This run uses the IHP SG13G2 PDK with a modified .lib file. The gates' delay, capacitance and power values were changed, so the results differ from those of the original IHP SG13G2. The other PDK files (.lef, .gds, wire RC) are unchanged.

**src/rtl/parking_gate_arbiter_if.sv**
```systemverilog
// Lane-side and motor-side signals of the parking gate arbiter.
// The arbiter uses the slave modport; the master modport is for the lane/motor environment.
interface parking_gate_arbiter_if #(
  parameter int CNT_W = 4
);
  logic             entrance_req;
  logic [5:0]       entrance_pass;
  logic             exit_req;
  logic             door_max_open;
  logic             door_max_close;
  logic             door_open;
  logic             door_close;
  logic             ok_pass;
  logic             wrong_pass;
  logic [1:0]       lane_grant;
  logic [CNT_W-1:0] car_number;
  logic             empty;
  logic             full;
  logic             busy;
  logic             fault;

  modport master (
    output entrance_req, entrance_pass, exit_req, door_max_open, door_max_close,
    input  door_open, door_close, ok_pass, wrong_pass, lane_grant,
           car_number, empty, full, busy, fault
  );

  modport slave (
    input  entrance_req, entrance_pass, exit_req, door_max_open, door_max_close,
    output door_open, door_close, ok_pass, wrong_pass, lane_grant,
           car_number, empty, full, busy, fault
  );
endinterface

```
**src/rtl/parking_gate_arbiter.sv**
```systemverilog
// Shares one parking-lot door between entrance and exit lanes: round-robin arbitration,
// password check, open/hold/close motor sequencing, occupancy count and sticky fault.
module parking_gate_arbiter #(
  parameter int CAPACITY      = 10,
  parameter int INIT_COUNT    = 0,
  parameter int HOLD_CYCLES   = 16,
  parameter int MOTOR_TIMEOUT = 255,
  parameter int CNT_W         = 4
) (
  input  logic                   clk,
  input  logic                   rst_n,
  parking_gate_arbiter_if.slave  gate
);

  typedef enum logic [2:0] {
    S_IDLE, S_CHECK, S_OPEN, S_HOLD, S_CLOSE, S_COMMIT, S_FAULT
  } state_t;

  localparam int TMR_MAX = (MOTOR_TIMEOUT > HOLD_CYCLES) ? MOTOR_TIMEOUT : HOLD_CYCLES;
  localparam int TMR_W   = $clog2(TMR_MAX + 1);

  localparam logic [CNT_W-1:0] CAP_C     = CNT_W'(CAPACITY);
  localparam logic [CNT_W-1:0] INIT_C    = CNT_W'(INIT_COUNT);
  localparam logic [TMR_W-1:0] TOUT_LAST = TMR_W'(MOTOR_TIMEOUT - 1);
  localparam logic [TMR_W-1:0] HOLD_LAST = TMR_W'(HOLD_CYCLES - 1);
  localparam logic             INIT_EMPTY = (INIT_COUNT == 0);
  localparam logic             INIT_FULL  = (INIT_COUNT == CAPACITY);

  function automatic logic pass_valid(input logic [5:0] p);
    return (p == 6'd3)  | (p == 6'd7)  | (p == 6'd35) | (p == 6'd38) | (p == 6'd39) |
           (p == 6'd44) | (p == 6'd47) | (p == 6'd51) | (p == 6'd55) | (p == 6'd63);
  endfunction

  state_t           state_q, state_d;
  logic [TMR_W-1:0] timer_q, timer_d;
  logic [CNT_W-1:0] count_q, count_d;
  logic             empty_q, empty_d;
  logic             full_q, full_d;
  logic [1:0]       grant_q, grant_d;
  logic             last_exit_q, last_exit_d;
  logic             lock_q, lock_d;
  logic             open_q, open_d;
  logic             close_q, close_d;
  logic             ok_q, ok_d;
  logic             wrong_q, wrong_d;
  logic             busy_q, busy_d;
  logic             fault_q, fault_d;

  logic ent_elig, ex_elig, both_lim;

  always_comb begin
    state_d     = state_q;
    timer_d     = timer_q;
    count_d     = count_q;
    grant_d     = grant_q;
    last_exit_d = last_exit_q;
    lock_d      = lock_q;
    ok_d        = 1'b0;
    wrong_d     = 1'b0;

    ent_elig = gate.entrance_req && !lock_q;
    ex_elig  = gate.exit_req && !empty_q;
    both_lim = gate.door_max_open && gate.door_max_close;

    // The lockout only releases once the car has actually left the entrance sensor.
    if (!gate.entrance_req) lock_d = 1'b0;

    if (state_q != S_IDLE && both_lim) begin
      state_d = S_FAULT;
    end else begin
      unique case (state_q)
        S_IDLE: begin
          if (ent_elig && (!ex_elig || last_exit_q)) begin
            state_d = S_CHECK;
            grant_d = 2'b01;
          end else if (ex_elig) begin
            state_d = S_OPEN;
            grant_d = 2'b10;
            timer_d = '0;
          end
        end
        S_CHECK: begin
          if (pass_valid(gate.entrance_pass) && !full_q) begin
            ok_d    = 1'b1;
            state_d = S_OPEN;
            timer_d = '0;
          end else begin
            wrong_d = 1'b1;
            lock_d  = 1'b1;
            grant_d = 2'b00;
            state_d = S_IDLE;
          end
        end
        S_OPEN: begin
          if (gate.door_max_open) begin
            state_d = S_HOLD;
            timer_d = '0;
          end else if (timer_q == TOUT_LAST) begin
            state_d = S_FAULT;
          end else begin
            timer_d = timer_q + 1'b1;
          end
        end
        S_HOLD: begin
          if (timer_q == HOLD_LAST) begin
            state_d = S_CLOSE;
            timer_d = '0;
          end else begin
            timer_d = timer_q + 1'b1;
          end
        end
        S_CLOSE: begin
          if (gate.door_max_close) begin
            state_d = S_COMMIT;
          end else if (timer_q == TOUT_LAST) begin
            state_d = S_FAULT;
          end else begin
            timer_d = timer_q + 1'b1;
          end
        end
        S_COMMIT: begin
          if (grant_q[0]) begin
            if (count_q != CAP_C) count_d = count_q + 1'b1;
          end else begin
            if (count_q != '0) count_d = count_q - 1'b1;
          end
          last_exit_d = grant_q[1];
          grant_d     = 2'b00;
          state_d     = S_IDLE;
        end
        S_FAULT: state_d = S_FAULT;
        default: state_d = S_FAULT;
      endcase
    end

    // Outputs are registered from the next state so they line up with the state change.
    open_d  = (state_d == S_OPEN);
    close_d = (state_d == S_CLOSE);
    busy_d  = (state_d != S_IDLE);
    fault_d = (state_d == S_FAULT);
    if (fault_d) grant_d = 2'b00;
    empty_d = (count_d == '0);
    full_d  = (count_d == CAP_C);
  end

  always_ff @(posedge clk) begin
    if (!rst_n) begin
      state_q     <= S_IDLE;
      timer_q     <= '0;
      count_q     <= INIT_C;
      empty_q     <= INIT_EMPTY;
      full_q      <= INIT_FULL;
      grant_q     <= 2'b00;
      last_exit_q <= 1'b1;
      lock_q      <= 1'b0;
      open_q      <= 1'b0;
      close_q     <= 1'b0;
      ok_q        <= 1'b0;
      wrong_q     <= 1'b0;
      busy_q      <= 1'b0;
      fault_q     <= 1'b0;
    end else begin
      state_q     <= state_d;
      timer_q     <= timer_d;
      count_q     <= count_d;
      empty_q     <= empty_d;
      full_q      <= full_d;
      grant_q     <= grant_d;
      last_exit_q <= last_exit_d;
      lock_q      <= lock_d;
      open_q      <= open_d;
      close_q     <= close_d;
      ok_q        <= ok_d;
      wrong_q     <= wrong_d;
      busy_q      <= busy_d;
      fault_q     <= fault_d;
    end
  end

  assign gate.door_open  = open_q;
  assign gate.door_close = close_q;
  assign gate.ok_pass    = ok_q;
  assign gate.wrong_pass = wrong_q;
  assign gate.lane_grant = grant_q;
  assign gate.car_number = count_q;
  assign gate.empty      = empty_q;
  assign gate.full       = full_q;
  assign gate.busy       = busy_q;
  assign gate.fault      = fault_q;

endmodule

```
**src/flat_wrapper.sv**
```systemverilog
// flat-port wrapper written by rule: the top's interface ports become plain ports
module parking_gate_arbiter_flat 
#(
  parameter int CAPACITY      = 10,
  parameter int INIT_COUNT    = 0,
  parameter int HOLD_CYCLES   = 16,
  parameter int MOTOR_TIMEOUT = 255,
  parameter int CNT_W         = 4
)
  (clk, rst_n, gate_entrance_req, gate_entrance_pass, gate_exit_req, gate_door_max_open, gate_door_max_close, gate_door_open, gate_door_close, gate_ok_pass, gate_wrong_pass, gate_lane_grant, gate_car_number, gate_empty, gate_full, gate_busy, gate_fault);
  parking_gate_arbiter_if #(.CNT_W(CNT_W)) gate_i ();
  input  logic clk;
  input  logic rst_n;
  input wire logic [$bits(gate_i.entrance_req)-1:0] gate_entrance_req;
  input wire logic [$bits(gate_i.entrance_pass)-1:0] gate_entrance_pass;
  input wire logic [$bits(gate_i.exit_req)-1:0] gate_exit_req;
  input wire logic [$bits(gate_i.door_max_open)-1:0] gate_door_max_open;
  input wire logic [$bits(gate_i.door_max_close)-1:0] gate_door_max_close;
  output wire logic [$bits(gate_i.door_open)-1:0] gate_door_open;
  output wire logic [$bits(gate_i.door_close)-1:0] gate_door_close;
  output wire logic [$bits(gate_i.ok_pass)-1:0] gate_ok_pass;
  output wire logic [$bits(gate_i.wrong_pass)-1:0] gate_wrong_pass;
  output wire logic [$bits(gate_i.lane_grant)-1:0] gate_lane_grant;
  output wire logic [$bits(gate_i.car_number)-1:0] gate_car_number;
  output wire logic [$bits(gate_i.empty)-1:0] gate_empty;
  output wire logic [$bits(gate_i.full)-1:0] gate_full;
  output wire logic [$bits(gate_i.busy)-1:0] gate_busy;
  output wire logic [$bits(gate_i.fault)-1:0] gate_fault;
  assign gate_i.entrance_req = gate_entrance_req;
  assign gate_i.entrance_pass = gate_entrance_pass;
  assign gate_i.exit_req = gate_exit_req;
  assign gate_i.door_max_open = gate_door_max_open;
  assign gate_i.door_max_close = gate_door_max_close;
  assign gate_door_open = gate_i.door_open;
  assign gate_door_close = gate_i.door_close;
  assign gate_ok_pass = gate_i.ok_pass;
  assign gate_wrong_pass = gate_i.wrong_pass;
  assign gate_lane_grant = gate_i.lane_grant;
  assign gate_car_number = gate_i.car_number;
  assign gate_empty = gate_i.empty;
  assign gate_full = gate_i.full;
  assign gate_busy = gate_i.busy;
  assign gate_fault = gate_i.fault;
  parking_gate_arbiter #(.CAPACITY(CAPACITY), .INIT_COUNT(INIT_COUNT), .HOLD_CYCLES(HOLD_CYCLES), .MOTOR_TIMEOUT(MOTOR_TIMEOUT), .CNT_W(CNT_W)) u_core (.clk(clk), .rst_n(rst_n), .gate(gate_i));
endmodule
```
**config.mk**
```make
export PLATFORM = ihp-sg13g2
export DESIGN_NAME = parking_gate_arbiter_flat
export DESIGN_NICKNAME = d
export VERILOG_FILES = /design/src/rtl/parking_gate_arbiter_if.sv /design/src/rtl/parking_gate_arbiter.sv /design/src/flat_wrapper.sv
export SDC_FILE = /design/constraint.sdc
export NUM_CORES = 1
export LEC_CHECK = 0
export BUFFER_PORTS_ARGS = -buffer_cell sg13g2_buf_2
export CAP_MARGIN = 20
export CORE_MARGIN = 24
export CORE_UTILIZATION = 40
export DETAILED_ROUTE_END_ITERATION = 6
export LIB_FILES = /design/modified/sg13g2_stdcell_typ_1p20V_25C.lib
export PLACE_DENSITY_LB_ADDON = 0.15
export SLEW_MARGIN = 20
export SYNTH_ARGS = -nofsm -noshare
export SYNTH_HDL_FRONTEND = slang
export SYNTH_SLANG_ARGS = --single-unit
```
**constraint.sdc**
```tcl
create_clock -name clk -period 1 [get_ports clk]
set_input_delay 0.05 -clock clk [delete_from_list [all_inputs] [get_ports clk]]
set_output_delay 0.05 -clock clk [all_outputs]
set_load 0.01 [all_outputs]
```
**ihp-sg13g2_excerpts/config.mk**
```make
# Some lines of ihp-sg13g2/config.mk
# The design's config.mk overrides what is set with ?=.
export DONT_USE_CELLS += \
sg13g2_lgcp_1 \
sg13g2_sighold \
sg13g2_slgcp_1 \
sg13g2_dfrbp_2
export IO_PLACER_V ?= Metal2
export IO_PLACER_H ?= Metal3
export CORE_MARGIN ?= 17.5
export PLACE_DENSITY ?= 0.65
export MIN_ROUTING_LAYER    ?= Metal2
export MAX_ROUTING_LAYER    ?= Metal5
```
**ihp-sg13g2_excerpts/tech.lef**
```lef
# Some lines of ihp-sg13g2/lef/sg13g2_tech.lef
LAYER Metal2
  TYPE ROUTING ;
  DIRECTION VERTICAL ;
  PITCH 0.48 ;
  WIDTH 0.20 ;
END Metal2
LAYER Metal3
  TYPE ROUTING ;
  DIRECTION HORIZONTAL ;
  PITCH 0.42 ;
  WIDTH 0.20 ;
END Metal3
LAYER Metal4
  TYPE ROUTING ;
  DIRECTION VERTICAL ;
  PITCH 0.48 ;
  WIDTH 0.20 ;
END Metal4
LAYER Metal5
  TYPE ROUTING ;
  DIRECTION HORIZONTAL ;
  PITCH 0.42 ;
  WIDTH 0.20 ;
END Metal5
# Some lines of ihp-sg13g2/lef/sg13g2_stdcell.lef
SITE CoreSite
  CLASS CORE ;
  SIZE 0.48 BY 3.78 ;
END CoreSite
```
**ihp-sg13g2_excerpts/setRC.tcl**
```tcl
# Some lines of ihp-sg13g2/setRC.tcl
# kohm/um and pF/um, for estimates until the routed wires are extracted.
set_layer_rc -layer Metal2 -resistance 2.53519E-03 -capacitance 1.69121E-04
set_layer_rc -layer Metal3 -resistance 1.54329E-03 -capacitance 1.82832E-04
set_layer_rc -layer Metal4 -resistance 6.31424E-04 -capacitance 1.66454E-04
set_layer_rc -layer Metal5 -resistance 6.84051E-04 -capacitance 8.57431E-05
set_wire_rc -signal -resistance 2.07259E-03 -capacitance 1.73072E-04
set_wire_rc -clock -resistance 2.48603E-03 -capacitance 1.44812E-04
```
**ihp-sg13g2_excerpts/modified/cells.lib**
```liberty
/* modified .lib: these are not the original PDK's values */
/* An excerpt, not the whole library; the values are the modified ones that the flow read. It holds,
   for a selection of cell families, the type with the most total area after synthesis (run 1). Some
   cells of the worst setup path after synthesis (run 1) are included. Delay tables are given for
   some arcs of that path, cut to the rows and columns near its slews and loads. Further tables are
   examples, with their first few index points only. Other cells, attributes and tables are omitted.
   */
/* /design/modified/sg13g2_stdcell_typ_1p20V_25C.lib (modified) */
library (sg13g2_stdcell_typ_1p20V_25C) {
  delay_model : table_lookup;
  capacitive_load_unit (1,pf);
  leakage_power_unit : "1pW";
  time_unit : "1ns";
  voltage_unit : "1V";
  input_threshold_pct_fall : 50;
  input_threshold_pct_rise : 50;
  nom_voltage : 1.2;
  output_threshold_pct_fall : 50;
  output_threshold_pct_rise : 50;
  slew_lower_threshold_pct_fall : 20;
  slew_lower_threshold_pct_rise : 20;
  slew_upper_threshold_pct_fall : 80;
  slew_upper_threshold_pct_rise : 80;
  power_lut_template (POWER_7x7ds1) {
    variable_1 : input_transition_time;
    variable_2 : total_output_net_capacitance;
  }
  lu_table_template (TIMING_DELAY_7x7ds1) {
    variable_1 : input_net_transition;
    variable_2 : total_output_net_capacitance;
  }
  power_lut_template (passive_POWER_7x1ds1) {
    variable_1 : input_transition_time;
  }
  cell (sg13g2_a21oi_1) {
    area : 9.072;
    cell_leakage_power : 238.112;
    pin (Y) {
      direction : "output";
      function : "!((A1*A2)+B1)";
      max_capacitance : 0.3;
      timing () {
        related_pin : "A1";
        timing_sense : negative_unate;
        timing_type : combinational;
        cell_rise (TIMING_DELAY_7x7ds1) {
          index_1 ("0.0186, 0.0966");
          index_2 ("0.001, 0.0234, 0.039");
          values ( \
            "0.0347135, 0.13224, 0.198865", \
            "0.0537594, 0.15626, 0.223198" \
          );
        }
      }
    }
    pin (A1) {
      direction : "input";
      capacitance : 0.00301392;
    }
    pin (A2) {
      direction : "input";
      capacitance : 0.00304949;
    }
    pin (B1) {
      direction : "input";
      capacitance : 0.00287829;
    }
  }
  cell (sg13g2_and2_1) {
    area : 9.072;
    cell_leakage_power : 178.893;
    pin (X) {
      direction : "output";
      function : "(A*B)";
      max_capacitance : 0.3;
      internal_power () {
        related_pin : "B";
        rise_power (POWER_7x7ds1) {
          index_1 ("0.0186, 0.0966");
          index_2 ("0.001, 0.0234, 0.039");
          values ( \
            "0.00866145, 0.00910755, 0.00911015", \
            "0.00838818, 0.00878753, 0.0088943" \
          );
        }
      }
    }
    pin (A) {
      direction : "input";
      capacitance : 0.00368671;
    }
    pin (B) {
      direction : "input";
      capacitance : 0.00367737;
    }
  }
  cell (sg13g2_and2_2) {
    area : 10.8864;
    pin (X) {
      direction : "output";
      function : "(A*B)";
      max_capacitance : 0.6;
      timing () {
        related_pin : "B";
        timing_sense : positive_unate;
        timing_type : combinational;
        cell_rise (TIMING_DELAY_7x7ds1) {
          index_1 ("0.0186, 0.0966");
          index_2 ("0.001, 0.0468, 0.078");
          values ( \
            "0.070833, 0.134659, 0.170762", \
            "0.0983885, 0.162793, 0.19894" \
          );
        }
      }
    }
    pin (A) {
      direction : "input";
      capacitance : 0.00368103;
    }
    pin (B) {
      direction : "input";
      capacitance : 0.00370217;
    }
  }
  cell (sg13g2_buf_1) {
    area : 7.2576;
    cell_leakage_power : 275.792;
    pin (X) {
      direction : "output";
      function : "A";
      max_capacitance : 0.3;
      timing () {
        related_pin : "A";
        timing_sense : positive_unate;
        timing_type : combinational;
        cell_rise (TIMING_DELAY_7x7ds1) {
          index_1 ("0.0186, 0.0966, 0.174");
          index_2 ("0.001, 0.0234");
          values ( \
            "0.0387667, 0.0899457", \
            "0.06472, 0.116398", \
            "0.0809546, 0.133208" \
          );
        }
      }
    }
    pin (A) {
      direction : "input";
      capacitance : 0.00330455;
    }
  }
  cell (sg13g2_dfrbpq_1) {
    area : 48.9888;
    cell_leakage_power : 689.197;
    pin (Q) {
      direction : "output";
      function : "IQ";
      max_capacitance : 0.3;
      timing () {
        related_pin : "CLK";
        timing_sense : non_unate;
        timing_type : rising_edge;
        cell_rise (TIMING_DELAY_7x7ds1) {
          index_1 ("0.0186, 0.0966, 0.174");
          index_2 ("0.001, 0.0234, 0.039");
          values ( \
            "0.121923, 0.172814, 0.2066", \
            "0.151229, 0.202568, 0.236445", \
            "0.171251, 0.222495, 0.256363" \
          );
        }
      }
    }
    pin (CLK) {
      direction : "input";
      capacitance : 0.00401604;
      internal_power () {
        rise_power (passive_POWER_7x1ds1) {
          index_1 ("0.0186, 0.0966");
          values ( \
            "0.0135876, 0.0131124" \
          );
        }
      }
    }
    pin (D) {
      direction : "input";
      capacitance : 0.00205845;
    }
    pin (RESET_B) {
      direction : "input";
      capacitance : 0.00737566;
    }
    ff (IQ,IQN) {
      clear : "RESET_B'";
      clocked_on : "CLK";
      next_state : "D";
    }
  }
  cell (sg13g2_inv_1) {
    area : 5.4432;
    cell_leakage_power : 144.907;
    pin (Y) {
      direction : "output";
      function : "!(A)";
      max_capacitance : 0.3;
      timing () {
        related_pin : "A";
        timing_sense : negative_unate;
        timing_type : combinational;
        cell_rise (TIMING_DELAY_7x7ds1) {
          index_1 ("0.0186, 0.0966");
          index_2 ("0.001, 0.0234");
          values ( \
            "0.0150122, 0.0619747", \
            "0.0290784, 0.0929867" \
          );
        }
      }
    }
    pin (A) {
      direction : "input";
      capacitance : 0.00286745;
    }
  }
  cell (sg13g2_mux2_1) {
    area : 18.144;
    cell_leakage_power : 450.8;
    pin (X) {
      direction : "output";
      function : "(!S*A0)+(S*A1)";
      max_capacitance : 0.3;
      timing () {
        related_pin : "A0";
        timing_sense : positive_unate;
        timing_type : combinational;
        cell_rise (TIMING_DELAY_7x7ds1) {
          index_1 ("0.0186, 0.0966, 0.174");
          index_2 ("0.001, 0.0234, 0.039");
          values ( \
            "0.0567666, 0.107509, 0.139404", \
            "0.0822841, 0.133266, 0.16523", \
            "0.0996486, 0.151272, 0.183339" \
          );
        }
      }
    }
    pin (A0) {
      direction : "input";
      capacitance : 0.00339227;
    }
    pin (A1) {
      direction : "input";
      capacitance : 0.00351922;
    }
    pin (S) {
      direction : "input";
      capacitance : 0.00616138;
    }
  }
  cell (sg13g2_nand3b_1) {
    area : 12.7008;
    cell_leakage_power : 297.298;
    pin (Y) {
      direction : "output";
      function : "!(!A_N*B*C)";
      max_capacitance : 0.3;
    }
    pin (A_N) {
      direction : "input";
      capacitance : 0.0026893;
    }
    pin (B) {
      direction : "input";
      capacitance : 0.00359744;
    }
    pin (C) {
      direction : "input";
      capacitance : 0.00361771;
    }
  }
  cell (sg13g2_nand4_1) {
    area : 10.8864;
    pin (Y) {
      direction : "output";
      function : "!(A*B*C*D)";
      max_capacitance : 0.3;
      timing () {
        related_pin : "D";
        timing_sense : negative_unate;
        timing_type : combinational;
        cell_fall (TIMING_DELAY_7x7ds1) {
          index_1 ("0.0186, 0.0966");
          index_2 ("0.001, 0.0234");
          values ( \
            "0.0763198, 0.240019", \
            "0.10009, 0.266786" \
          );
        }
      }
    }
    pin (A) {
      direction : "input";
      capacitance : 0.00347395;
    }
    pin (B) {
      direction : "input";
      capacitance : 0.00364251;
    }
    pin (C) {
      direction : "input";
      capacitance : 0.00366517;
    }
    pin (D) {
      direction : "input";
      capacitance : 0.0036292;
    }
  }
  cell (sg13g2_nor2_1) {
    area : 7.2576;
    cell_leakage_power : 116.093;
    pin (Y) {
      direction : "output";
      function : "!(A+B)";
      max_capacitance : 0.3;
    }
    pin (A) {
      direction : "input";
      capacitance : 0.00398329;
    }
    pin (B) {
      direction : "input";
      capacitance : 0.00382397;
    }
  }
  cell (sg13g2_nor2b_2) {
    area : 12.7008;
    pin (Y) {
      direction : "output";
      function : "!(A+!B_N)";
      max_capacitance : 0.6;
      timing () {
        related_pin : "B_N";
        timing_sense : positive_unate;
        timing_type : combinational;
        cell_rise (TIMING_DELAY_7x7ds1) {
          index_1 ("0.0966, 0.174");
          index_2 ("0.001, 0.0468, 0.078");
          values ( \
            "0.0932672, 0.201702, 0.273768", \
            "0.113464, 0.222533, 0.294571" \
          );
        }
      }
    }
    pin (A) {
      direction : "input";
      capacitance : 0.00742986;
    }
    pin (B_N) {
      direction : "input";
      capacitance : 0.00351142;
    }
  }
  cell (sg13g2_o21ai_1) {
    area : 9.072;
    cell_leakage_power : 150.702;
    pin (Y) {
      direction : "output";
      function : "!((A1+A2)*B1)";
      max_capacitance : 0.3;
      timing () {
        related_pin : "A1";
        timing_sense : negative_unate;
        timing_type : combinational;
        cell_rise (TIMING_DELAY_7x7ds1) {
          index_1 ("0.0966, 0.174, 0.3294");
          index_2 ("0.001, 0.0234");
          values ( \
            "0.101069, 0.271394", \
            "0.120717, 0.300791", \
            "0.148591, 0.354592" \
          );
        }
      }
      internal_power () {
        related_pin : "B1";
        rise_power (POWER_7x7ds1) {
          index_1 ("0.0186, 0.0966, 0.174");
          index_2 ("0.001, 0.0234, 0.039");
          values ( \
            "0.00179519, 0.00233957, 0.00233149", \
            "0.00163261, 0.00208938, 0.00213069", \
            "0.00178979, 0.00193604, 0.00208058" \
          );
        }
      }
    }
    pin (A1) {
      direction : "input";
      capacitance : 0.00505732;
    }
    pin (A2) {
      direction : "input";
      capacitance : 0.0050109;
    }
    pin (B1) {
      direction : "input";
      capacitance : 0.00481445;
    }
  }
  cell (sg13g2_or2_1) {
    area : 9.072;
    pin (X) {
      direction : "output";
      function : "(A+B)";
      max_capacitance : 0.3;
      timing () {
        related_pin : "A";
        timing_sense : positive_unate;
        timing_type : combinational;
        cell_rise (TIMING_DELAY_7x7ds1) {
          index_1 ("0.0186, 0.0966, 0.174");
          index_2 ("0.001, 0.0234");
          values ( \
            "0.0614397, 0.133352", \
            "0.101948, 0.174431", \
            "0.128072, 0.201502" \
          );
        }
      }
    }
    pin (A) {
      direction : "input";
      capacitance : 0.00288844;
    }
    pin (B) {
      direction : "input";
      capacitance : 0.00268763;
    }
  }
  cell (sg13g2_or3_1) {
    area : 12.7008;
    cell_leakage_power : 260.915;
    pin (X) {
      direction : "output";
      function : "(A+B+C)";
      max_capacitance : 0.3;
    }
    pin (A) {
      direction : "input";
      capacitance : 0.00303525;
    }
    pin (B) {
      direction : "input";
      capacitance : 0.00295733;
    }
    pin (C) {
      direction : "input";
      capacitance : 0.0028116;
    }
  }
  cell (sg13g2_tiehi) {
    area : 7.2576;
    cell_leakage_power : 87.0991;
    pin (L_HI) {
      direction : "output";
      function : "1";
    }
  }
}
```
Results with the modified .lib:
; Use of the excerpt's cells after synthesis (run 1)
[synth_cell_usage]
columns = cell_type, n, area_um2
row1 = dfrbpq_1, 27, 1322.7
row2 = o21ai_1, 28, 254.0
row3 = and2_1, 19, 172.4
row4 = a21oi_1, 16, 145.2
row5 = nor2_1, 20, 145.2
row6 = nand3b_1, 10, 127.0
row7 = nand4_1, 5, 54.4
row8 = buf_1, 7, 50.8
row9 = inv_1, 9, 49.0
row10 = or3_1, 3, 38.1
row11 = and2_2, 2, 21.8
row12 = mux2_1, 1, 18.1
row13 = or2_1, 2, 18.1
row14 = nor2b_2, 1, 12.7
row15 = tiehi, 1, 7.3
row16 = other types (18), 82, 850.8
row17 = total, 233, 3287.5

; Slew, load and delay along the worst setup path after synthesis (run 1)
; No wires, ideal clock.
[synth_launch]
path_type = reg2reg
launch_clock_arrival_ns = 0.0000
[synth_path_arcs]
columns = cell_type, pins, edge_in_out, in_slew_ns, load_pF, arc_delay_ns, t_out_ns
row1 = dfrbpq_1, CLK->Q, rise->rise, 0.0000, 0.0390, 0.1995, 0.1995
row2 = nor2b_2, B_N->Y, rise->rise, 0.1291, 0.0142, 0.1332, 0.3327
row3 = and2_2, B->X, rise->rise, 0.0628, 0.0150, 0.1060, 0.4387
row4 = and2_2, B->X, rise->rise, 0.0407, 0.0148, 0.0979, 0.5366
row5 = nand4_1, D->Y, rise->fall, 0.0405, 0.0078, 0.1333, 0.6699
row6 = o21ai_1, A1->Y, fall->rise, 0.1244, 0.0058, 0.1454, 0.8154
row7 = or2_1, A->X, rise->rise, 0.1076, 0.0020, 0.1091, 0.9244
[synth_path_end]
arrival_ns = 0.9244
t_required_ns = 0.9086
path_slack_ns = -0.0158

Results with the modified .lib:
==> results.json, run 1 <==
{
  "die_w_um": 139,
  "grt_use_total": 0.0513,
  "ff2ff_setup_slack_ns": -0.02,
  "ys_top_cells_by_area": "dfrbpq_1, o21ai_1, and2_1",
  "rsz0062_at_grt": "true",
  "p_per_area_nw_per_um2": 667,
  "core_um2": 7850,
  "arrival_ns": 1.08,
  "viasPerCell": 5.53,
  "num_io_pins": 26,
  "antenna_found_initial": 0,
  "irDropWorstVdd_mv": 9.22,
  "grt_first_pass_wirelength_um": 11500,
  "gr-total-overflow": 0,
  "grt_use_metal4": 0,
  "grt-busiest-layer": "Metal2",
  "cts_tree": "done",
  "clk_pin_slew_ns": 0.05,
  "path_class": "register to register",
  "cp_num_buf_inv": 2,
  "crit_path_cell_trace": "nor4_2 > a21o_1 > o21ai_1 > or4_1 > buf_4 > buf_2 > a221oi_1",
  "grt_use_metal2": 0.124,
  "ant_nets": 0,
  "fin_ws_ns": -0.0155,
  "drt-wirelength-per-cell_um": 20.4,
  "skew_ns": 0.00453,
  "grt_max_degree": 9,
  "drv_fanout": 0,
  "htreeDepth": 2,
  "synth_most_common_cell": "o21ai_1",
  "yosys-top-cells-count": "o21ai_1, dfrbpq_1, nor2_1",
  "dieArea_um2": 19200,
  "critPathLaunch": "u_core.timer_q[4]$_SDFFE_PN0P_",
  "critPathTopFamily": "simple AND/OR/NAND/NOR gates",
  "max_freq_mhz": 985,
  "dpl.hpwl_um": 5520,
  "yosysWarnings": 1,
  "synth_top_area_frac": 0.402,
  "crit_path_max_incr_delay_ns": 0.22,
  "cts_root_buf": "buf_4",
  "finalCritPeriodShare": 1.02,
  "end_kind": "register",
  "synth_area_leader_cell": "dfrbpq_1",
  "run_status": "complete, but fails checks",
  "antenna_cells": 0,
  "hold_path_depth": 3,
  "routed_wirelength_um": 6990,
  "r2r-end": "u_core.gate.lane_grant[1]$_SDFFE_PP0P_",
  "drc": 0,
  "power.leakage_nw": 370,
  "placed_cell_area_um2": 4020,
  "nets": 354,
  "fin_area_um2": 4250,
  "die_height_um": 139,
  "gp_congestion": 0.497,
  "clock_path_buffers": 2,
  "crit_end": "u_core.gate.lane_grant[1]$_SDFFE_PP0P_",
  "grt_pass1_vias": 1920,
  "min_path_type": "input pin to register",
  "netlist_instances": 233,
  "maxSlewHeadroom": 0.924,
  "cp-start-kind": "register",
  "io_buffer_count": 25,
  "worst_pin_slew_ns": 0.190,
  "syn-cell-area_um2": 3290,
  "period_needed_ns": 1.02,
  "dr.first_iter.drc_count": 96,
  "reg2reg_from": "u_core.timer_q[4]$_SDFFE_PN0P_",
  "clk_latency_ns": 0.17,
  "path_max_fanout": 5,
  "grtUsagemetal3": 0.0856,
  "synth-seq-cells": 27,
  "syn_avg_cell_area_um2": 14.1,
  "area_delta_synth_final_pct": 29.4,
  "start_util": 0.419,
  "tap-cell-count": 0,
  "clock_sinks": 27,
  "firstDrtPassIters": 4,
  "r2r.worst_path.cells": 7,
  "setup_violations": 4,
  "max_cap_violations": 0,
  "ys_types": 33,
  "cp.required_ns": 1.07,
  "drive_gt1_frac": 0.187,
  "vias": 1897,
  "finalHoldViolations": 0,
  "post-route-util": 0.542,
  "postCtsHoldBufs": 0,
  "synth-seq-area-share": 0.402,
  "numCtsBuffers": 5,
  "drv_slew": 0,
  "fillers": 495,
  "ys.flop_type": "dfrbpq_1",
  "path_depth": 7,
  "fp-row-count": 23,
  "violations": "negative setup slack",
  "crit_slowest_cell": "or4_1"
}
## final cells by class
| class | count | area, µm² | share of cell area |
|---|---|---|---|
| Multi-Input combinational cell | 185 | 1850 | 0.434 |
| Sequential cell | 27 | 1340 | 0.316 |
| Timing Repair Buffer | 87 | 728 | 0.171 |
| Tie cell | 27 | 196 | 0.0461 |
| Clock buffer | 6 | 81.6 | 0.0192 |
| Inverter | 9 | 49.0 | 0.0115 |
| Clock inverter | 2 | 10.9 | 0.00256 |
## worst register-to-register path, delay by kind of cell, from the launching register on
family | cells | stage delay (ns)
AO/OA/AOI/OAI | 3 | 0.26
flip-flops | 1 | 0.17
AND/OR/NAND/NOR | 2 | 0.35
buffers and inverters | 2 | 0.14
## worst min-delay path by stage
| stage | from | end |
|---|---|---|
| finish | gate_entrance_req | u_core.lock_q$_SDFF_PN0_ |
| global route | gate_entrance_req | u_core.lock_q$_SDFF_PN0_ |
| CTS | gate_entrance_req | u_core.lock_q$_SDFF_PN0_ |
| detailed placement | gate_entrance_req | u_core.lock_q$_SDFF_PN0_ |
| global placement | gate_entrance_req | u_core.lock_q$_SDFF_PN0_ |
| floorplan | rst_n | u_core.gate.car_number[3]$_SDFF_PN0_ |
## per-layer routing
layer | vias up | routed length [µm]
Metal3 | 27 | 3220
Metal2 | 838 | 3660
Metal5 | - | 0
Metal1 | 1032 | -
Metal4 | 0 | 111
## logic make-up (layout without fill, tap and decap cells)
family                 Yosys count  in the layout  share of synthesized area
and+or+nand+nor                125            125                      0.364
muxes                            1              1                    0.00552
other                            1             27                    0.00221
DFF                             27             27                      0.402
buffers and inverters           20            104                     0.0464
AOI/OAI and AO/OA               59             59                      0.180
## power by group
| part | switching [mW] | internal (mW) |
|---|---|---|
| logic | 0.211 | 0.195 |
| registers | 0.0131 | 1.82 |
| clock network | 0.308 | 0.289 |
## timing repair
item | CTS | global route
pin swaps | 16 | 8
endpoints found under the setup margin | 15 | 18
resized for setup | 12 | 6
setup buffers | 5 | 5
## registers in the layout (all words and copies together) (netlist names)
signal	count
u_core.gate.door_open	1
u_core.gate.car_number	4
u_core.timer_q	8
u_core.state_q	3
u_core.gate.full	1
u_core.gate.door_close	1
u_core.gate.ok_pass	1
u_core.last_exit_q	1
u_core.lock_q	1
u_core.gate.fault	1
u_core.gate.empty	1
u_core.gate.busy	1
u_core.gate.lane_grant	2
u_core.gate.wrong_pass	1
## through the flow
stage	setup WS, ns	hold WS [ns]	total power [mW]	TNS, ns	cells
after floorplan	0.00199	0.142	2.08	0	259
after global placement	-0.0542	0.217	2.23	-0.312	325
after detailed placement	-0.0565	0.220	2.23	-0.441	325
after CTS	-0.0348	0.0405	2.85	-0.124	338
after global routing	-0.104	0.0419	2.94	-0.964	343
final	-0.0155	0.0490	2.84	-0.0352	343
## placed cells by master, fill, tap and decap left out, drive strengths merged, types with 6 or more instances in the layout
master   n
buf     93
o21ai   28
tiehi   27
dfrbpq  27
and2    21
nor2    20
nand2   16
a21oi   16
nor2b   12
inv     11
nand3b  10
nand2b  10
nor3     7
nand3    6
a221oi   6
(Power assumes the default switching activity.)
==> run 2, diff against run 1 <==
Clock period 1 ns to 0.9 ns, I/O delays scaled along.
Results with the modified .lib:
==> results.json, run 2 (same netlist as run 1, synthesis figures left out) <==
{
  "run_status": "complete, but fails checks",
  "violations": "negative setup slack",
  "rsz0062_at_grt": "true",
  "cpMostUsedCell": "o21ai_1",
  "area_delta_synth_final_pct": 38.9,
  "cp-start-kind": "register",
  "path_class": "register to register",
  "io_buffer_count": 25,
  "fin_area_um2": 4570,
  "grt_max_degree": 9,
  "antenna_found_initial": 0,
  "clock_sinks": 27,
  "regMostFlops": "u_core.timer_q",
  "cp.required_ns": 0.96,
  "firstDrtPassIters": 4,
  "routed_wirelength_um": 7650,
  "drv_slew": 0,
  "layout_common_cells": "buf_1, buf_2, o21ai_1, tiehi",
  "cts_tree": "done",
  "viasPerCell": 5.51,
  "vias": 2048,
  "tap-cell-count": 0,
  "htreeDepth": 2,
  "stdcell_count": 372,
  "cts_root_buf": "buf_4",
  "critPathTopFamily": "compound AO/OA/AOI/OAI gates",
  "gr-total-overflow": 0,
  "setup_violations": 21,
  "irDropWorstVdd_mv": 13.1,
  "drt-wirelength-per-cell_um": 20.6,
  "nets": 383,
  "ant_nets": 0,
  "crit_slowest_cell": "dfrbpq_2",
  "power_mw": 3.22,
  "fp-row-count": 23,
  "final_common_cell": "buf_1",
  "postCtsHoldBufs": 0,
  "worst_pin_slew_ns": 0.201,
  "placed_cell_area_um2": 4170,
  "period_needed_ns": 1.06,
  "max_cap_violations": 0,
  "antenna_cells": 0,
  "core_um2": 7850,
  "arrival_ns": 1.12,
  "start_util": 0.419,
  "die_w_um": 139,
  "cp_num_buf_inv": 2,
  "grt_use_total": 0.0532,
  "finalCritPeriodShare": 1.18,
  "clk_pin_slew_ns": 0.05,
  "crit_path_cell_trace": "or2_1 > mux2_2 > a221oi_1 > buf_1 > nand2_2 > buf_8 > o21ai_1 > o21ai_1",
  "grt_pass1_vias": 2041,
  "p_per_area_nw_per_um2": 705,
  "path_max_fanout": 8,
  "numCtsBuffers": 5,
  "placed_cells": 344,
  "die_height_um": 139,
  "dieArea_um2": 19200,
  "clk_latency_ns": 0.16,
  "drv_fanout": 0,
  "fillers": 469,
  "maxSlewHeadroom": 0.920,
  "power.leakage_nw": 354,
  "grt_first_pass_wirelength_um": 12000,
  "skew_ns": 0.00200,
  "gp_congestion": 0.508,
  "drive_gt1_frac": 0.218,
  "clock_path_buffers": 2,
  "max_freq_mhz": 943,
  "fin_ws_ns": -0.160,
  "ff2ff_setup_slack_ns": -0.16,
  "dpl.hpwl_um": 5700,
  "finalSetupTns_ns": -1.96,
  "min_path_type": "input pin to register",
  "dr.first_iter.drc_count": 99,
  "post-route-util": 0.582,
  "largest_reg_flops": 8,
  "num_io_pins": 26,
  "end_kind": "register",
  "crit_path_max_incr_delay_ns": 0.15,
  "finalHoldViolations": 0,
  "drc": 0
}
run 2: layer usage:
metal / part of all wire / global-route usage / wire length [µm] / vias up
Metal2: 0.52 / 0.123 / 3950 / 902
Metal3: 0.46 / 0.0929 / 3540 / 45
Metal5: 0 / 0 / 0 / -
Metal1: - / - / - / 1101
Metal4: 0.021 / 0.000238 / 157 / 0
run 2: where the power goes:
| group | switching [mW] | internal (mW) |
|---|---|---|
| clock network | 0.339 | 0.321 |
| registers | 0.0174 | 2.03 |
| logic | 0.254 | 0.261 |
run 2: worst paths after layout:
| path | from | endpoint | depth (start not counted) |
|---|---|---|---|
| setup / recovery | u_core.gate.full$_SDFF_PN0_ | u_core.timer_q[6]$_SDFFE_PN0P_ | 8 |
| setup reg to reg | u_core.gate.full$_SDFF_PN0_ | u_core.timer_q[6]$_SDFFE_PN0P_ | 8 |
| hold reg to reg | u_core.gate.lane_grant[1]$_SDFFE_PP0P_ | u_core.gate.lane_grant[1]$_SDFFE_PP0P_ | 2 |
| hold / removal | gate_entrance_req | u_core.lock_q$_SDFF_PN0_ | 3 |
run 2: area by class of cell:
class	instances	area, µm²	share of cell area
clock buffer	6	81.6	0.0179
clock inverter	2	10.9	0.00238
inverter	9	49.0	0.0107
multi-input combinational	185	1880	0.413
sequential	27	1340	0.295
tie	27	196	0.0429
timing repair buffer	116	1000	0.219
run 2: worst register-to-register path, stage by stage, from the launching register on:
cell,delay (ns)
dfrbpq_2,0.15
or2_1,0.11
mux2_2,0.11
a221oi_1,0.14
buf_1,0.09
nand2_2,0.07
buf_8,0.08
o21ai_1,0.12
o21ai_1,0.09
run 2: what timing repair did:
action                                  CTS  global route
pin swaps                                16            20
resized for setup                        19            14
endpoints found under the setup margin   23            24
hold endpoints to repair                  0             0
setup buffers                            11            12
run 2: per-stage QoR:
| stage | hold slack [ns] | worst slack (ns) |
|---|---|---|
| after CTS | 0.0295 | -0.154 |
| after global placement | 0.209 | -0.143 |
| after floorplan | 0.137 | -0.0708 |
| after global routing | 0.0361 | -0.223 |
| after detailed placement | 0.209 | -0.169 |
| final | 0.0391 | -0.160 |
==> run 3, diff against run 2 <==
Clock period 0.9 ns to 1.19 ns, I/O delays scaled along.
Results with the modified .lib:
==> results.json, run 3 (same netlist as run 1, synthesis figures left out) <==
{
  "run_status": "complete, no violations",
  "die_height_um": 139,
  "cts_tree": "done",
  "grt_first_pass_wirelength_um": 9940,
  "gr-total-overflow": 0,
  "finalCritPeriodShare": 0.935,
  "nets": 314,
  "maxSlewHeadroom": 0.932,
  "irDropWorstVdd_mv": 4.77,
  "core_um2": 7850,
  "gp_congestion": 0.497,
  "cp-start-kind": "register",
  "grt_max_degree": 9,
  "drt-wirelength-per-cell_um": 20.7,
  "routed_wirelength_um": 6230,
  "drive_gt1_frac": 0.146,
  "antenna_cells": 0,
  "clk_latency_ns": 0.16,
  "finalHoldViolations": 0,
  "ff2ff_setup_slack_ns": 0.08,
  "drc": 0,
  "r2r.worst_path.cells": 6,
  "rsz0062_at_grt": "false",
  "arrival_ns": 1.18,
  "firstDrtPassIters": 4,
  "clk_pin_slew_ns": 0.05,
  "p_per_area_nw_per_um2": 593,
  "cts_setup_buffers": 0,
  "max_cap_violations": 0,
  "io_buffer_count": 25,
  "htreeDepth": 2,
  "worst_pin_slew_ns": 0.171,
  "cts_root_buf": "buf_4",
  "reg2reg_from": "u_core.timer_q[7]$_SDFFE_PN0P_",
  "largest_reg_flops": 8,
  "grt_use_metal4": 0,
  "drv_fanout": 0,
  "dieArea_um2": 19200,
  "numCtsBuffers": 5,
  "grt_use_metal2": 0.0985,
  "num_io_pins": 26,
  "power_mw": 2.29,
  "dpl.hpwl_um": 4990,
  "ant_nets": 0,
  "grtUsagemetal3": 0.0807,
  "max_freq_mhz": 899,
  "vias": 1721,
  "finalSetupTns_ns": 0,
  "r2r-end": "u_core.gate.door_close$_SDFF_PN0_",
  "hold_slack_ns": 0.0552,
  "skew_ns": 0.00428,
  "regMostFlops": "u_core.timer_q",
  "clock_sinks": 27,
  "path_class": "register to register",
  "hold_path_depth": 3,
  "path_max_fanout": 6,
  "holdPathEnd": "u_core.lock_q$_SDFF_PN0_",
  "power.leakage_nw": 401,
  "fillers": 491,
  "clock_path_buffers": 2,
  "antenna_found_initial": 0,
  "end_kind": "register",
  "grt_use_total": 0.0444,
  "grt_pass1_vias": 1782,
  "final_common_cell": "buf_2",
  "grt-busiest-layer": "Metal2",
  "dr.first_iter.drc_count": 80,
  "cp.required_ns": 1.26,
  "start_util": 0.419,
  "layout_common_cells": "buf_2, o21ai_1, dfrbpq_1, tiehi, nor2_1",
  "setup_violations": 0,
  "die_w_um": 139,
  "drv_slew": 0,
  "min_from": "gate_entrance_req",
  "fp-row-count": 23,
  "min_path_type": "input pin to register",
  "area_delta_synth_final_pct": 17.6,
  "tap-cell-count": 0,
  "period_needed_ns": 1.11,
  "dp_slack_ns": 0.101,
  "viasPerCell": 5.72,
  "fin_ws_ns": 0.0778
}
## run 3: changes by cell type in the layout (fill, tap and decap cells not counted), sizes merged
cell / previous run / this run
inv: 11 / 9
buf: 122 / 53
## run 3: critical path, cell delays in order, from the launching register on
cell and delay (ns):
dfrbpq_1 0.18, nor4_2 0.16, a21o_1 0.13, o21ai_1 0.06, or4_1 0.30, nor3_1 0.11, and2_1 0.09
## run 3: layout make-up
type,instances,area (µm²),share of cell area
timing repair buffer,47,401,0.104
clock buffer,6,81.6,0.0211
sequential,27,1320,0.342
tie,27,196,0.0507
multi-input combinational,185,1820,0.470
inverter,9,49.0,0.0127
## run 3: how the worst max path moves through the flow
stage                                                from                                 to  slack [ns]  depth (start not counted)
after floorplan              u_core.state_q[0]$_SDFF_PN0_       u_core.gate.empty$_SDFF_PN1_        0.17                          6
after global placement       u_core.state_q[2]$_SDFF_PN0_  u_core.gate.door_close$_SDFF_PN0_        0.08                          7
after detailed placement     u_core.state_q[2]$_SDFF_PN0_  u_core.gate.door_close$_SDFF_PN0_        0.10                          7
final                      u_core.timer_q[7]$_SDFFE_PN0P_  u_core.gate.door_close$_SDFF_PN0_        0.08                          6
after CTS                 u_core.last_exit_q$_SDFFE_PN1P_  u_core.gate.door_close$_SDFF_PN0_        0.07                          6
after global routing       u_core.timer_q[7]$_SDFFE_PN0P_  u_core.gate.door_close$_SDFF_PN0_       0.005                          6
## run 3: metal layers
layer   vias up  routed length [µm]
Metal1      950                   -
Metal2      758                3080
Metal3       13                3070
Metal4        0                  85
Metal5        -                   0
## run 3: repair_timing
| action | in CTS | in global routing |
|---|---|---|
| gates resized for setup | 0 | 1 |
| hold buffers | 0 | 0 |
| setup endpoints to repair | 0 | 2 |
## run 3: power by group
part | switching [mW] | total, mW | internal (mW)
combinational | 0.150 | 0.266 | 0.116
clock | 0.250 | 0.485 | 0.234
sequential | 0.0158 | 1.54 | 1.53
## run 3: stage by stage
step           cells  instance area (µm²)   util
4_1_cts          301                 3860  0.491
6_report         301                 3870  0.493
3_5_place_dp     295                 3770  0.481
3_3_place_gp     295                 3770  0.481
5_1_grt          301                 3870  0.493
2_1_floorplan    259                 3480      -
